## src/rtl/ps2_cola_eventos.sv

```systemverilog
// PS/2 keyboard receiver: filtered clock, framed byte capture, E0/F0 prefix decode
// and a small event FIFO read through the PicoBlaze port bus.
module ps2_cola_eventos #(
    parameter int         FILTER_LEN  = 8,
    parameter int         FIFO_DEPTH  = 8,
    parameter int         TIMEOUT_CYC = 200000,
    parameter bit         EMIT_MAKE   = 1'b1,
    parameter logic [7:0] PORT_DATA   = 8'h03,
    parameter logic [7:0] PORT_STAT   = 8'h04
) (
    input  logic                          Reloj,
    input  logic                          RST,
    input  logic                          ps2c,
    input  logic                          DATA_IN,
    input  logic [7:0]                    POR_ID,
    input  logic                          RD_STROBE,
    output logic [7:0]                    OUT_PORT,
    output logic [$clog2(FIFO_DEPTH):0]   FIFO_COUNT,
    output logic                          EV_PENDING
);
    localparam int AW = $clog2(FIFO_DEPTH);
    localparam int CW = AW + 1;
    localparam int WW = $clog2(TIMEOUT_CYC + 1);
    localparam logic [WW-1:0] WD_MAX = WW'(TIMEOUT_CYC);
    localparam logic [CW-1:0] FULL_CNT = CW'(FIFO_DEPTH);

    typedef enum logic [1:0] {IDLE, SHIFT, CHECK} state_t;

    logic [1:0]            clk_sync_q, dat_sync_q;
    logic [FILTER_LEN-1:0] filt_q;
    logic                  fclk_q;
    logic                  fall_edge, dat_s;

    state_t                state_q;
    logic [3:0]            bitcnt_q;
    logic [9:0]            shift_q;
    logic [WW-1:0]         wd_q;
    logic                  byte_vld_q, par_set_q, frm_set_q;
    logic [7:0]            byte_q;

    logic                  ext_pend_q, brk_pend_q;
    logic                  ovf_q, par_err_q, frm_err_q;
    logic [9:0]            mem_q [FIFO_DEPTH];
    logic [AW-1:0]         wp_q, rp_q;
    logic [CW-1:0]         count_q;
    logic [7:0]            out_port_d;
    logic [9:0]            head;
    logic                  empty, full, push, pop, wr_en, rd_stat, err_any;

    // Reset to all-ones so a held-high keyboard clock never looks like an edge.
    always_ff @(posedge Reloj) begin
        if (RST) begin
            clk_sync_q <= '1;
            dat_sync_q <= '1;
            filt_q     <= '1;
            fclk_q     <= 1'b1;
        end else begin
            clk_sync_q <= {clk_sync_q[0], ps2c};
            dat_sync_q <= {dat_sync_q[0], DATA_IN};
            filt_q     <= {filt_q[FILTER_LEN-2:0], clk_sync_q[1]};
            if (&filt_q)
                fclk_q <= 1'b1;
            else if (~|filt_q)
                fclk_q <= 1'b0;
        end
    end

    assign fall_edge = fclk_q & ~|filt_q;
    assign dat_s     = dat_sync_q[1];

    always_ff @(posedge Reloj) begin
        if (RST) begin
            state_q    <= IDLE;
            bitcnt_q   <= '0;
            shift_q    <= '0;
            wd_q       <= '0;
            byte_vld_q <= 1'b0;
            byte_q     <= '0;
            par_set_q  <= 1'b0;
            frm_set_q  <= 1'b0;
        end else begin
            byte_vld_q <= 1'b0;
            par_set_q  <= 1'b0;
            frm_set_q  <= 1'b0;
            unique case (state_q)
                IDLE: begin
                    if (fall_edge && !dat_s) begin
                        state_q  <= SHIFT;
                        bitcnt_q <= '0;
                        wd_q     <= '0;
                    end
                end
                SHIFT: begin
                    if (fall_edge) begin
                        shift_q  <= {dat_s, shift_q[9:1]};
                        wd_q     <= '0;
                        bitcnt_q <= bitcnt_q + 4'd1;
                        if (bitcnt_q == 4'd9)
                            state_q <= CHECK;
                    end else if (wd_q == WD_MAX) begin
                        state_q   <= IDLE;
                        frm_set_q <= 1'b1;
                    end else begin
                        wd_q <= wd_q + 1'b1;
                    end
                end
                CHECK: begin
                    byte_q     <= shift_q[7:0];
                    byte_vld_q <= (^shift_q[8:0]) && shift_q[9];
                    par_set_q  <= ~^shift_q[8:0];
                    frm_set_q  <= ~shift_q[9];
                    state_q    <= IDLE;
                end
                default: state_q <= IDLE;
            endcase
        end
    end

    assign err_any = par_set_q | frm_set_q;
    assign empty   = (count_q == '0);
    assign full    = (count_q == FULL_CNT);
    assign push    = byte_vld_q && (byte_q != 8'hE0) && (byte_q != 8'hF0)
                     && (brk_pend_q || EMIT_MAKE);
    assign pop     = RD_STROBE && (POR_ID == PORT_DATA) && !empty;
    assign rd_stat = RD_STROBE && (POR_ID == PORT_STAT);
    // When full, a simultaneous pop frees the slot the push lands in.
    assign wr_en   = push && (!full || pop);
    assign head    = empty ? 10'd0 : mem_q[rp_q];

    always_comb begin
        out_port_d = 8'h00;
        if (POR_ID == PORT_DATA)
            out_port_d = head[7:0];
        else if (POR_ID == PORT_STAT)
            out_port_d = {ovf_q, par_err_q, frm_err_q, 2'b00, head[9], head[8], !empty};
    end

    always_ff @(posedge Reloj) begin
        if (wr_en)
            mem_q[wp_q] <= {ext_pend_q, brk_pend_q, byte_q};
    end

    always_ff @(posedge Reloj) begin
        if (RST) begin
            ext_pend_q <= 1'b0;
            brk_pend_q <= 1'b0;
            wp_q       <= '0;
            rp_q       <= '0;
            count_q    <= '0;
            ovf_q      <= 1'b0;
            par_err_q  <= 1'b0;
            frm_err_q  <= 1'b0;
            OUT_PORT   <= 8'h00;
        end else begin
            if (err_any) begin
                ext_pend_q <= 1'b0;
                brk_pend_q <= 1'b0;
            end else if (byte_vld_q) begin
                if (byte_q == 8'hE0)
                    ext_pend_q <= 1'b1;
                else if (byte_q == 8'hF0)
                    brk_pend_q <= 1'b1;
                else begin
                    ext_pend_q <= 1'b0;
                    brk_pend_q <= 1'b0;
                end
            end
            if (wr_en)
                wp_q <= wp_q + 1'b1;
            if (pop)
                rp_q <= rp_q + 1'b1;
            count_q <= count_q + CW'(wr_en) - CW'(pop);
            // Clear-on-read first so an error raised this cycle stays set.
            if (rd_stat) begin
                ovf_q     <= 1'b0;
                par_err_q <= 1'b0;
                frm_err_q <= 1'b0;
            end
            if (push && full && !pop)
                ovf_q <= 1'b1;
            if (par_set_q)
                par_err_q <= 1'b1;
            if (frm_set_q)
                frm_err_q <= 1'b1;
            OUT_PORT <= out_port_d;
        end
    end

    assign FIFO_COUNT = count_q;
    assign EV_PENDING = !empty;
endmodule

```

## config.mk

```make
export PLATFORM = ihp-sg13g2
export DESIGN_NAME = ps2_cola_eventos
export DESIGN_NICKNAME = d
export VERILOG_FILES = /design/src/rtl/ps2_cola_eventos.sv
export SDC_FILE = /design/constraint.sdc
export NUM_CORES = 1
export LEC_CHECK = 0
export CORE_UTILIZATION = 55
export DETAILED_ROUTE_END_ITERATION = 10
export DONT_BUFFER_PORTS = 1
export GPL_TIMING_DRIVEN = 0
export PLACE_DENSITY_LB_ADDON = 0.12
export SYNTH_ARGS = -nofsm -noshare
export SYNTH_HDL_FRONTEND = slang
export SYNTH_SLANG_ARGS = --single-unit
```

## constraint.sdc

```tcl
create_clock -name Reloj -period 1.3 [get_ports Reloj]
set_input_delay 0.065 -clock Reloj [delete_from_list [all_inputs] [get_ports Reloj]]
set_output_delay 0.065 -clock Reloj [all_outputs]
set_load 0.05 [all_outputs]
```

======== Word-level counts from Yosys, hierarchy flattened ========
Memory sizes are Yosys's and may differ from the RTL's. A register that Yosys moved wholly into a read port is not among the register bits.
Index checks and enable logic that the tools add are counted.
operators by class
  $add $sub $neg .......................... 6
  multipliers ............................. 0
  div/mod/pow operators ................... 0
  order comparisons ....................... 0
  equal/unequal tests ..................... 17
  shift-type cells ........................ 0
  muxes and demuxes ....................... 29
  bitwise logic cells ..................... 5
  reduce and logical (&&, ||, !) cells .... 35
operator list
  cell                                            count
  two-way mux 18 bit                              3
  case mux 18 bit (2 select lines)                1
  adder 18 x 1 -> 18 bit (second input constant)  1
  == test 18 bit (second input constant)          1
  == test 8 bit (second input constant)           2
  two-way mux 8 bit                               2
  != test 8 bit (second input constant)           2
  two-way mux 1 bit                               11
  logical AND 1 bit                               10
  two-way mux 10 bit                              1
  != test 3 bit (second input constant)           3
  AND reduction 3 bit                             3
  XNOR reduction 9 bit                            1
  XOR reduction 9 bit                             1
  == test 4 bit (second input constant)           2
  == test 8 x 2 -> 1 bit (second input constant)  1
  == test 8 x 3 -> 1 bit (second input constant)  1
  two-way mux 2 bit                               4
  two-way mux 4 bit                               2
  case mux 4 bit (2 select lines)                 1
  AND reduction 8 bit                             1
  nonzero test 2 bit                              4
  OR reduction 8 bit                              1
  adder 3 x 1 -> 3 bit (second input constant)    2
  other kinds (18)                                31
word-level totals
  register bits ........................... 81
  bits in latches ......................... 0
  RAM bits ................................ 80
  ROM bits ................................ 0
  input port bits ......................... 13
  output and inout port bits .............. 13
  logic and storage cells ................. 114
  memories ................................ 1
memory list
  memory  words  bits a word  read ports  clocked after Yosys merged registers in  write ports  RTL line  text
  mem_q   8      10           1           1                                        1            43        logic [9:0] mem_q [FIFO_DEPTH];

======== Depth between registers and ports, before layout ========
Gate-level depths: netlist of run 1.
  word-level depth ........................ 7
  gate-level depth with buffers ........... 9
  mapped depth without buffers ............ 6

======== Worst setup path before layout of run 1 ========
No wires, ideal clock.
  kind .................................... flip-flop to flip-flop
  start ................................... reg count_q[0] (netlist: FIFO_COUNT[0])
  end ..................................... mem mem_q[7][0]
  library setup time ...................... 0.118 ns
  data arrival time ....................... 1.369 ns
  required time ........................... 1.182 ns
  path slack .............................. -0.187 ns
  stages on the path, launching flop included .. 10
  path buffers ............................ 3
  clock period less this slack ............ 1.487 ns
  cells stage by stage .................... dfrbpq_1 > buf_2 > nor3_1 > and2_1 > a221oi_1 > and2_1 > buf_8 > nand3_1 > buf_4 > mux2_1
between the ends
  longest elaborated chain between the ends .. 7
  elaborated cells on any way between the ends .. 9
  classes of those cells .................. eq/ne: 1; mux: 2; reduce/logical: 6
RTL lines
  item                                         RTL line  text
  start, declared                              45        logic [CW-1:0] count_q;
  start signal, assigned                       172       count_q <= count_q + CW'(wr_en) - CW'(pop);
  logical NOT 4 bit                            120       assign empty = (count_q == '0);
  logical NOT 1 bit                            124       assign pop = RD_STROBE && (POR_ID == PORT_DATA) && !empty;
  logical AND 1 bit                            124
  logical OR 1 bit (*)                         127       assign wr_en = push && (!full || pop);
  logical AND 1 bit (*)                        127
  two-way mux 1 bit (*)                        139       if (wr_en)
  two-way mux 1 bit (not written as such) (*)  140       mem_q[wp_q] <= {ext_pend_q, brk_pend_q, byte_q};
  end, declared                                43
Every way passes the cells marked *; elsewhere a longest branch is shown, timed or not.

======== Final worst setup path of run 1 ========
  start ................................... reg count_q[0] (netlist: FIFO_COUNT[0])
  end ..................................... mem mem_q[6][3]
The elaborated chain is that of the path after synthesis.

==> key figures, run 1 <==
Pwr
  • Leakage: roughly 520 nW
  • Maximum resistive drop on vdd: approximately 0.025 V
  • PwrDens: about 640 nW/um2

Final layout
  • Nets: around 1000
  • Synth-to-Final Area Change: 38.1%
  • Area occupied by multi-input gates: 5730 um2
  • Filler cells: 853
  • Fin util: between 70% and 80%
  • Register area: roughly 8000 um2
  • Fraction of layout cells with a size suffix above 1: a little under a quarter
  • Ant. Diodes: 0

Flow run
  • Max-Cap Viols: 0

Clock network
  • CTS Buffer Depth: 3
  • Cts bufs inserted: between 40 and 50
  • CTS sink cnt: roughly 160
  • Worst-Skew Late Latency: 0.37 ns
  • CTS tree: done
  • H-tree depth: 5
  • Root Buffer: buf_8
  • Clock transition at the registers of the reported paths: 0.03 ns

STA
  • Worst slew pin tran: approximately 0.31 ns
  • Setup TNS: -24.19 ns
  • Rel. slew slack: just under 90%
  • Final worst slack: -0.349 ns
  • Max Slew Vio Count: 0
  • Period minus WS final: roughly 1.6 ns
  • Final Cycle Share: 127%
  • Pins over their fanout limit: 1
  • Final setup fails: approximately 120
  • Setup Skew: 0.00949 ns
  • WHS: about 0.021 ns
  • RSZ-0062 raised after global routing: true
  • Final Hold Viols: 0
  • Achievable Freq: just over 0.6 GHz

Status
  • Status: finished, violations left
  • Violated checks: fanout limit, setup timing

Min path
  • Startpoint of the worst hold path: RST
  • Worst Hold Class: input pin to flip-flop
  • Hold EP: ext_pend_q$_SDFFE_PP0P_
  • Hold Path Stages: 3

Floorplan
  • Die Y: approximately 190 um
  • Initial Util: between 50% and 60%
  • I/O Pins: 26
  • # Taps: 0
  • Row count: between 40 and 50
  • Die area: 37500 um2
  • Core ar.: around 25000 um2
  • Die X-Extent: between 150 and 200 um

Setup path
  • R2R depth: 11
  • Critical Path RT: between 1.5 and 2 ns
  • CP Capture Type: flip-flop
  • Slowest CP cell: dfrbpq_2
  • CP max stage delay: ~0.27 ns
  • Most frequent CP cell: buf_4
  • WS Path Type: flip-flop to flip-flop
  • Max FO, Critical Path: 8
  • Crit path DAT: around 1.9 ns
  • Nature of the critical path startpoint: flip-flop
  • Crit-path leading delay family: buffers and inverters
  • Reg-to-reg critical path startpoint: FIFO_COUNT[0]$_SDFF_PP0_
  • Reg-to-Reg End: mem_q[6][3]$_DFFE_PP_
  • CP cell instances: buf_8, nor3_2, and2_1, a221oi_1, buf_4, nor2b_2, nand3_1, buf_4, buf_16, buf_1, mux2_1
  • R2r setup slk: -0.35 ns
  • CP bufs+invs: 5

Synth
  • YS warnings: 1
  • Distinct cells, synth: 33
  • Cells after synthesis: ~640
  • Seq cells post-synth: around 160
  • Mapped Area: between 10000 and 15000 um2
  • Sequential area share after synthesis: between 50% and 60%
  • Syn_area_per_cell: about 22 um2

Global route
  • Global route total overflow: 0
  • Largest net degree at the start of global routing: 17
  • Antenna violations before repair: 0
  • Vias in the first global route: slightly below 6000
  • First-pass GRT wire length: about 41000 um
  • Total track usage: 9.57%

Routing
  • Vias/cell: 5.89
  • Drc violations: 0
  • Wire length per cell: between 20 and 30 um
  • DRT Pass-1 Iters: 4
  • Routed WL: roughly 28000 um
  • Via count: 5811
  • Number of routed nets with antenna violations: 0
  • DR iter-0 viols: 383

Placement
  • I/O Buffers: 0
  • Dpl hpwl: 17800 um
  • Final Wtd Congestion: 0.436
==> cells by family after synthesis <==
logic type                count (synthesis)  share of synthesized area (%)
AOI/OAI and AO/OA                        58                           4.03
xor gates and xnor gates                 30                           3.14
buffers and inverters                    60                           3.59
DFF                                     164                           58.0
muxes                                   111                           17.4
other                                     1                         0.0524
and+or+nand+nor                         219                           13.8
==> power by group <==
group | total, mW | internal (mW) | switching, mW
Clock | 5.34 | 3.66 | 1.67
Sequential | 6.80 | 6.80 | 0.00389
Combinational | 0.148 | 0.0410 | 0.106
Total | 12.3 | 10.5 | 1.78
==> worst register-to-register path, delay by kind of cell, from the launching register on <==
family	cells	stage delay (ns)
multiplexers	1	0.14
buffers and inverters	5	0.55
flip-flops	1	0.27
AO/OA/AOI/OAI	1	0.16
AND/OR/NAND/NOR	4	0.43
==> synth_stat cells, drive strengths merged <==
cell | n | share of area [%]
inv | 11 | 0.43
a221oi | 2 | 0.21
tiehi | 1 | 0.052
o21ai | 13 | 0.85
nand2 | 53 | 2.8
or4 | 5 | 0.52
and3 | 5 | 0.46
dfrbpq | 164 | 58
or2 | 14 | 0.92
nand3b | 2 | 0.18
nand4 | 10 | 0.79
a22oi | 8 | 0.63
nand2b | 5 | 0.33
a21oi | 33 | 2.2
and2 | 12 | 0.79
buf | 49 | 3.2
mux2 | 91 | 12
nor2 | 54 | 2.8
nor2b | 16 | 1.1
nor3 | 12 | 0.79
or3 | 2 | 0.18
mux4 | 20 | 5.5
xnor2 | 12 | 1.3
and4 | 2 | 0.21
nand3 | 18 | 1.2
a21o | 2 | 0.18
nor4 | 9 | 0.71
xor2 | 18 | 1.9
==> what timing repair did <==
item	in CTS	in global routing
hold endpoints to repair	12	0
gates resized for setup	110	120
endpoints found under the setup margin	138	133
setup buffers	51	52
pin swaps	22	50
hold buffers	6	0
==> worst max-delay path by stage <==
stage,to,startpoint,cells after the start
CTS,mem_q[7][3]$_DFFE_PP_,FIFO_COUNT[0]$_SDFF_PP0_,11
floorplan,FIFO_COUNT[3]$_SDFF_PP0_,FIFO_COUNT[0]$_SDFF_PP0_,7
global placement,mem_q[7][4]$_DFFE_PP_,byte_q[7]$_SDFFE_PP0P_,9
detailed placement,mem_q[7][1]$_DFFE_PP_,byte_q[7]$_SDFFE_PP0P_,11
global route,mem_q[6][3]$_DFFE_PP_,FIFO_COUNT[0]$_SDFF_PP0_,11
finish,mem_q[6][3]$_DFFE_PP_,FIFO_COUNT[0]$_SDFF_PP0_,11
==> sequential cells by signal, summed over array words and instances, names as in the netlist, 3 cells and up, named ones only <==
signal,flops
OUT_PORT,8
filt_q,8
mem_q,80
shift_q,10
rp_q,3
bitcnt_q,4
wd_q,18
byte_q,8
FIFO_COUNT,4
wp_q,3
==> through the flow <==
| step | total power, mW | setup slack (ns) | instance area, um2 | instances |
|---|---|---|---|---|
| global placement | 6.95 | -0.401 | 15100 | 806 |
| detailed placement | 6.96 | -0.886 | 15300 | 843 |
| CTS | 12.3 | -0.221 | 18100 | 944 |
| floorplan | 6.94 | -0.0506 | 15100 | 806 |
| finish | 12.3 | -0.349 | 19100 | 987 |
| global route | 12.5 | -0.398 | 19100 | 987 |
==> routing by layer <==
metal	track usage, %	wire length (um)	share of wire [%]	up-vias
Metal5	0	0	0	-
Metal2	23.8	15600	55	2746
Metal1	-	-	-	2923
Metal3	15.0	11800	42	142
Metal4	0.391	924	3.3	0
==> cell type report <==
class,count,share of cell area (%)
flip-flops and latches,164,42.1
multi-input cells,418,30.0
repair buffers,137,10.9
clock buffers,50,7.90
tie cells,164,6.22
plain buffers,39,2.37
inverters,11,0.389
clock inverters,4,0.114
==> cells in the final DEF (no fill, tap or decap), drive strengths merged <==
cell and count:
a221oi 2, nand2b 5, and4 2, and2 12, or4 5, or2 14
inv 15, or3 2, nor4 9, buf 220, mux4 20, o21ai 13
nand3b 2, xnor2 12, dfrbpq 164, nand2 53, and3 5, nor2 54
xor2 18, nand3 18, mux2 91, tiehi 164, a21o 2, a21oi 33
nor3 12, a22oi 8, nand4 10, nor2b 16, dlygate4sd3 6
Note: power is estimated with default switching activity, not from simulation.
==> run 2: changes to the inputs <==
- CORE_MARGIN: default -> 17
- RECOVER_POWER: default -> 50
==> key figures, run 2 (synthesized netlist as in run 1, its figures left out) <==
Routing
  • DRT Pass-1 Iters: 4
  • DR iter-0 viols: 328
  • Wire length per cell: between 20 and 30 um
  • Number of routed nets with antenna violations: 0
  • Vias/cell: 5.81
  • Drc violations: 0
  • Via count: 5670
  • Routed WL: between 20000 and 30000 um

Final layout
  • Commonest non-fill, non-tap cell in the layout: tiehi
  • Max reg flops: 80
  • Ant. Diodes: 0
  • Most frequent cells in the layout: tiehi (164), dfrbpq_1 (154), mux2_1 (91)
  • Layout Cells excl Fill: around 1000
  • Synth-to-Final Area Change: 35.4%
  • Fraction of layout cells with a size suffix above 1: approximately 21%
  • Biggest regs: mem_q (80), wd_q (18), shift_q (10)
  • Filler cells: around 860
  • Nets: 985
  • Largest register by flop count: mem_q
  • Fin util: 76.4%

Global route
  • Largest net degree at the start of global routing: 17
  • Vias in the first global route: 5821
  • Total track usage: approximately 9.7%
  • Antenna violations before repair: 0
  • Global route total overflow: 0
  • First-pass GRT wire length: 40600 um

Pwr
  • Leakage: around 530 nW
  • Overall Power: around 12 mW
  • PwrDens: between 600 and 700 nW/um2
  • Maximum resistive drop on vdd: 0.00522 V

Setup path
  • Reg-to-reg critical path startpoint: FIFO_COUNT[0]$_SDFF_PP0_
  • Reg-to-Reg End: mem_q[0][6]$_DFFE_PP_
  • Crit path DAT: around 1.9 ns
  • CP Capture Type: flip-flop
  • Most frequent CP cell: buf_8
  • Crit-path leading delay family: buffers and inverters
  • WS Path Type: flip-flop to flip-flop
  • CP bufs+invs: 5
  • Critical Path RT: about 1.6 ns
  • CP cell instances: buf_8, nor3_2, and2_2, a221oi_1, buf_4, nor2b_2, buf_2, nand2_2, buf_8, buf_16, mux2_1
  • Nature of the critical path startpoint: flip-flop
  • Max FO, Critical Path: 8
  • CP max stage delay: 0.27 ns
  • R2r setup slk: -0.29 ns
  • R2R depth: 11
  • Slowest CP cell: dfrbpq_2

STA
  • RSZ-0062 raised after global routing: true
  • Achievable Freq: 0.630 GHz
  • Final Cycle Share: 122%
  • Final worst slack: -0.286 ns
  • Worst slew pin tran: about 0.34 ns
  • Final setup fails: 109
  • Max Slew Vio Count: 0
  • Final Hold Viols: 0
  • Rel. slew slack: about 86%
  • Setup Skew: between 0.02 and 0.025 ns
  • Pins over their fanout limit: 1
  • Period minus WS final: between 1.5 and 2 ns
  • Setup TNS: -21.27 ns

Placement
  • Dpl hpwl: between 15000 and 20000 um
  • Final Wtd Congestion: between 0.4 and 0.5
  • DP Cell Count: around 840
  • I/O Buffers: 0

Status
  • Violated checks: fanout limit, setup timing
  • Status: finished, violations left

Clock network
  • Cts bufs inserted: slightly below 50
  • Worst-Skew Late Latency: ~0.38 ns
  • CTS Buffer Depth: 3
  • Root Buffer: buf_8
  • Clock transition at the registers of the reported paths: about 0.03 ns
  • H-tree depth: 5
  • CTS sink cnt: 164
  • CTS tree: done

Floorplan
  • I/O Pins: 26
  • Core ar.: 24500 um2
  • Initial Util: between 50% and 60%
  • # Taps: 0
  • Die X-Extent: 193 um
  • Die area: 37100 um2
  • Row count: slightly above 40
  • Die Y: ~190 um

Min path
  • Worst Hold Class: input pin to flip-flop
  • Startpoint of the worst hold path: RST
  • Hold Path Stages: 3
  • Hold EP: ext_pend_q$_SDFFE_PP0P_

Flow run
  • Max-Cap Viols: 0
[run 2: cell types whose count changed in the layout (fill, tap and decap cells not counted), sizes merged]
cell,delta
buf,-11
[run 2: timing repair]
item                       4_1_cts  5_1_grt
resized for setup              111       88
setup endpoints to repair      140      136
hold buffers                     6        0
pin swaps                       24       32
hold endpoints to repair        11        0
setup buffers                   62       32
[run 2: cell type report]
type	count	area (um2)	area share, %
Timing Repair Buffer	125	1790	9.57
Sequential cell	164	8050	42.9
Clock buffer	51	1520	8.10
Tie cell	164	1190	6.35
Buffer	39	466	2.49
Multi-Input combinational cell	418	5630	30.0
Inverter	11	72.6	0.387
Clock inverter	4	21.8	0.116
[run 2: metrics by stage]
step	hold slack, ns	setup slack, ns	instance area, um2
6_report	0.0234	-0.286	18800
5_1_grt	0.0239	-0.346	18800
4_1_cts	0.00364	-0.216	18100
3_5_place_dp	0.174	-0.884	15300
3_3_place_gp	0.172	-0.402	15100
2_1_floorplan	0.170	-0.0506	15100
[run 2: worst register-to-register path, stage delays in order, from the launching register on]
cell and delay (ns):
dfrbpq_2 0.27, buf_8 0.11, nor3_2 0.04, and2_2 0.11, a221oi_1 0.18, buf_4 0.16, nor2b_2 0.15, buf_2 0.11
nand2_2 0.05, buf_8 0.09, buf_16 0.08, mux2_1 0.14
[run 2: worst max-delay path by stage]
stage                                   startpoint                  endpoint  slack (ns)  cells past startpoint
after floorplan           FIFO_COUNT[0]$_SDFF_PP0_  FIFO_COUNT[3]$_SDFF_PP0_       -0.05                      7
after global placement      byte_q[7]$_SDFFE_PP0P_     mem_q[7][4]$_DFFE_PP_       -0.40                      9
after detailed placement    byte_q[7]$_SDFFE_PP0P_     mem_q[7][3]$_DFFE_PP_       -0.88                     11
after CTS                 FIFO_COUNT[0]$_SDFF_PP0_     mem_q[7][3]$_DFFE_PP_       -0.22                     11
after global routing      FIFO_COUNT[0]$_SDFF_PP0_     mem_q[0][8]$_DFFE_PP_       -0.35                     11
final                     FIFO_COUNT[0]$_SDFF_PP0_     mem_q[0][6]$_DFFE_PP_       -0.29                     11
[run 2: where the power goes]
group | total, mW | switching [mW] | internal [mW]
Clock | 5.33 | 1.65 | 3.67
Combinational | 0.152 | 0.106 | 0.0457
Sequential | 6.80 | 0.00429 | 6.80
[run 2: routing by layer]
layer	global-route usage (%)	routed length, um	vias to the layer above
Metal5	0	84	-
Metal4	0.763	1170	8
Metal3	14.8	11300	180
Metal2	24.2	14200	2583
Metal1	-	-	2899
==> run 3: changes to the inputs <==
--- a/config.mk
+++ b/config.mk
@@ -9,2 +9,3 @@
 export CORE_UTILIZATION = 55
+export CTS_CLUSTER_DIAMETER = 30
 export DETAILED_ROUTE_END_ITERATION = 10
--- a/constraint.sdc
+++ b/constraint.sdc
@@ -3,2 +3,2 @@
 set_output_delay 0.065 -clock Reloj [all_outputs]
-set_load 0.05 [all_outputs]
+set_load 0.1 [all_outputs]
==> key figures, run 3 (synthesized netlist as in run 1, its figures left out) <==
Placement
  • I/O Buffers: 0
  • Final Wtd Congestion: 0.436
  • Dpl hpwl: 18100 um

Final layout
  • Fraction of layout cells with a size suffix above 1: a little under 20%
  • Synth-to-Final Area Change: 35.3%
  • Max reg flops: 80
  • Fin util: roughly 76%
  • Most frequent cells in the layout: tiehi (164), dfrbpq_1 (148), buf_1 (98)
  • Biggest regs: mem_q (80), wd_q (18), shift_q (10)
  • Commonest non-fill, non-tap cell in the layout: tiehi
  • Nets: roughly 990
  • Ant. Diodes: 0
  • Largest register by flop count: mem_q
  • Filler cells: 891

Setup path
  • CP Capture Point: mem_q[7][1]$_DFFE_PP_
  • Reg-to-Reg End: mem_q[7][1]$_DFFE_PP_
  • CP cell instances: buf_8, nor3_2, and2_2, a221oi_1, buf_2, and2_1, buf_8, nand3_1, buf_4, buf_16, mux2_1
  • Reg-to-reg critical path startpoint: FIFO_COUNT[0]$_SDFF_PP0_
  • Most frequent CP cell: buf_8
  • CP Capture Type: flip-flop
  • Critical Path RT: 1.55 ns
  • R2R depth: 11
  • Crit path depth: 11
  • CP bufs+invs: 5
  • Crit path DAT: approximately 1.9 ns
  • Nature of the critical path startpoint: flip-flop
  • WS Path Type: flip-flop to flip-flop
  • R2r setup slk: -0.38 ns
  • Slowest CP cell: dfrbpq_2
  • Crit-path leading delay family: buffers and inverters
  • CP Launch Point: FIFO_COUNT[0]$_SDFF_PP0_
  • CP max stage delay: 0.33 ns
  • Max FO, Critical Path: 8

Pwr
  • PwrDens: approximately 660 nW/um2
  • Leakage: between 500 and 600 nW
  • Maximum resistive drop on vdd: ~0.0042 V
  • Overall Power: around 12 mW

Routing
  • Drc violations: 0
  • DRT Metal2 WL: between 10000 and 15000 um
  • Metal4 wire len: roughly 1100 um
  • Vias/cell: a little under 6
  • Via count: roughly 5700
  • Number of routed nets with antenna violations: 0
  • Wire length per cell: 27.6 um
  • DR WL Metal3: 11500 um
  • Uppermost layer routed: Metal5
  • DR iter-0 viols: ~450
  • DRT Pass-1 Iters: 5
  • Routed WL: between 20000 and 30000 um

Clock network
  • Cts bufs inserted: 49
  • Root Buffer: buf_8
  • CTS Buffer Depth: 3
  • Worst-Skew Late Latency: around 0.37 ns
  • H-tree depth: 5
  • Clock transition at the registers of the reported paths: roughly 0.030 ns
  • CTS sink cnt: roughly 160
  • CTS tree: done

STA
  • RSZ-0062 raised after global routing: true
  • Final worst slack: -0.379 ns
  • Rel. slew slack: around 83%
  • WHS: between 0.03 and 0.04 ns
  • Max Slew Vio Count: 0
  • Setup TNS: -30.18 ns
  • Final Hold Viols: 0
  • Period minus WS final: ~1.7 ns
  • Worst slew pin tran: approximately 0.42 ns
  • Achievable Freq: 0.595 GHz
  • Setup Skew: roughly 0.0095 ns
  • Final setup fails: between 100 and 150
  • Final Cycle Share: 129%
  • Pins over their fanout limit: 1

Global route
  • Global route total overflow: 0
  • Largest net degree at the start of global routing: 17
  • Total track usage: between 9 and 10%
  • Vias in the first global route: about 5900
  • First-pass GRT wire length: a little over 40000 um
  • Antenna violations before repair: 0

Floorplan
  • I/O Pins: 26
  • Die X-Extent: ~190 um
  • # Taps: 0
  • Initial Util: a little under three fifths
  • Die Y: 193 um
  • Row count: 41
  • Core ar.: ~25000 um2
  • Die area: 37100 um2

Status
  • Violated checks: fanout limit, setup timing
  • Status: finished, violations left

Min path
  • Worst Hold Class: input pin to flip-flop

Flow run
  • Max-Cap Viols: 0
-- run 3: changes by cell type in the layout (fill, tap and decap cells not counted), sizes merged --
cell | before | now
buf | 209 | 217
dlygate4sd3 | 6 | 7
-- run 3: worst register-to-register path, stage delays in order (launching register included) --
cell	delay (ns)
dfrbpq_2	0.33
buf_8	0.14
nor3_2	0.03
and2_2	0.12
a221oi_1	0.14
buf_2	0.14
and2_1	0.11
buf_8	0.08
nand3_1	0.12
buf_4	0.13
buf_16	0.09
mux2_1	0.14
-- run 3: power breakdown --
group	internal (mW)	switching (mW)
combinational	0.0485	0.107
sequential	6.80	0.00398
clock	3.67	1.65
-- run 3: worst min path at each step --
stage | startpoint | endpoint | slack (ns) | cells after the start
after floorplan | ps2c | clk_sync_q[0]$_SDFF_PP1_ | 0.17 | 1
after global placement | ps2c | clk_sync_q[0]$_SDFF_PP1_ | 0.17 | 1
after detailed placement | ps2c | clk_sync_q[0]$_SDFF_PP1_ | 0.17 | 1
after CTS | RD_STROBE | rp_q[1]$_SDFFE_PP0P_ | 0.01 | 5
after global routing | POR_ID[1] | OUT_PORT[7]$_SDFF_PP0_ | 0.02 | 4
final | POR_ID[1] | OUT_PORT[7]$_SDFF_PP0_ | 0.04 | 4
-- run 3: metrics by stage --
step	cells	cell area, um2	setup WS (ns)
after floorplan	806	15100	-0.148
after detailed placement	843	15400	-0.791
after CTS	948	17900	-0.325
after global routing	985	18700	-0.445
after global placement	806	15100	-0.412
final	985	18700	-0.379
-- run 3: layout make-up --
cell class                 instances  area, um2  area share, %
timing repair buffer             134       1820           9.69
sequential                       164       8060           43.0
buffer                            39        466           2.49
multi-input combinational        418       5590           29.8
clock inverter                     4       21.8          0.116
inverter                          11       72.6          0.387
tie                              164       1190           6.35
clock buffer                      51       1520           8.10
-- run 3: routing by layer --
| layer | up-vias | track usage [%] |
|---|---|---|
| Metal1 | 2914 | - |
| Metal2 | 2634 | 24.9 |
| Metal3 | 185 | 14.9 |
| Metal4 | 2 | 0.298 |
| Metal5 | - | 0 |
-- run 3: what timing repair did --
action | 4_1_cts | 5_1_grt
setup buffers | 45 | 50
setup endpoints to repair | 136 | 139
hold buffers | 7 | 0
gates cloned | 0 | 0
pin swaps | 20 | 46
resized for setup | 84 | 85
endpoints found under the hold margin | 13 | 0
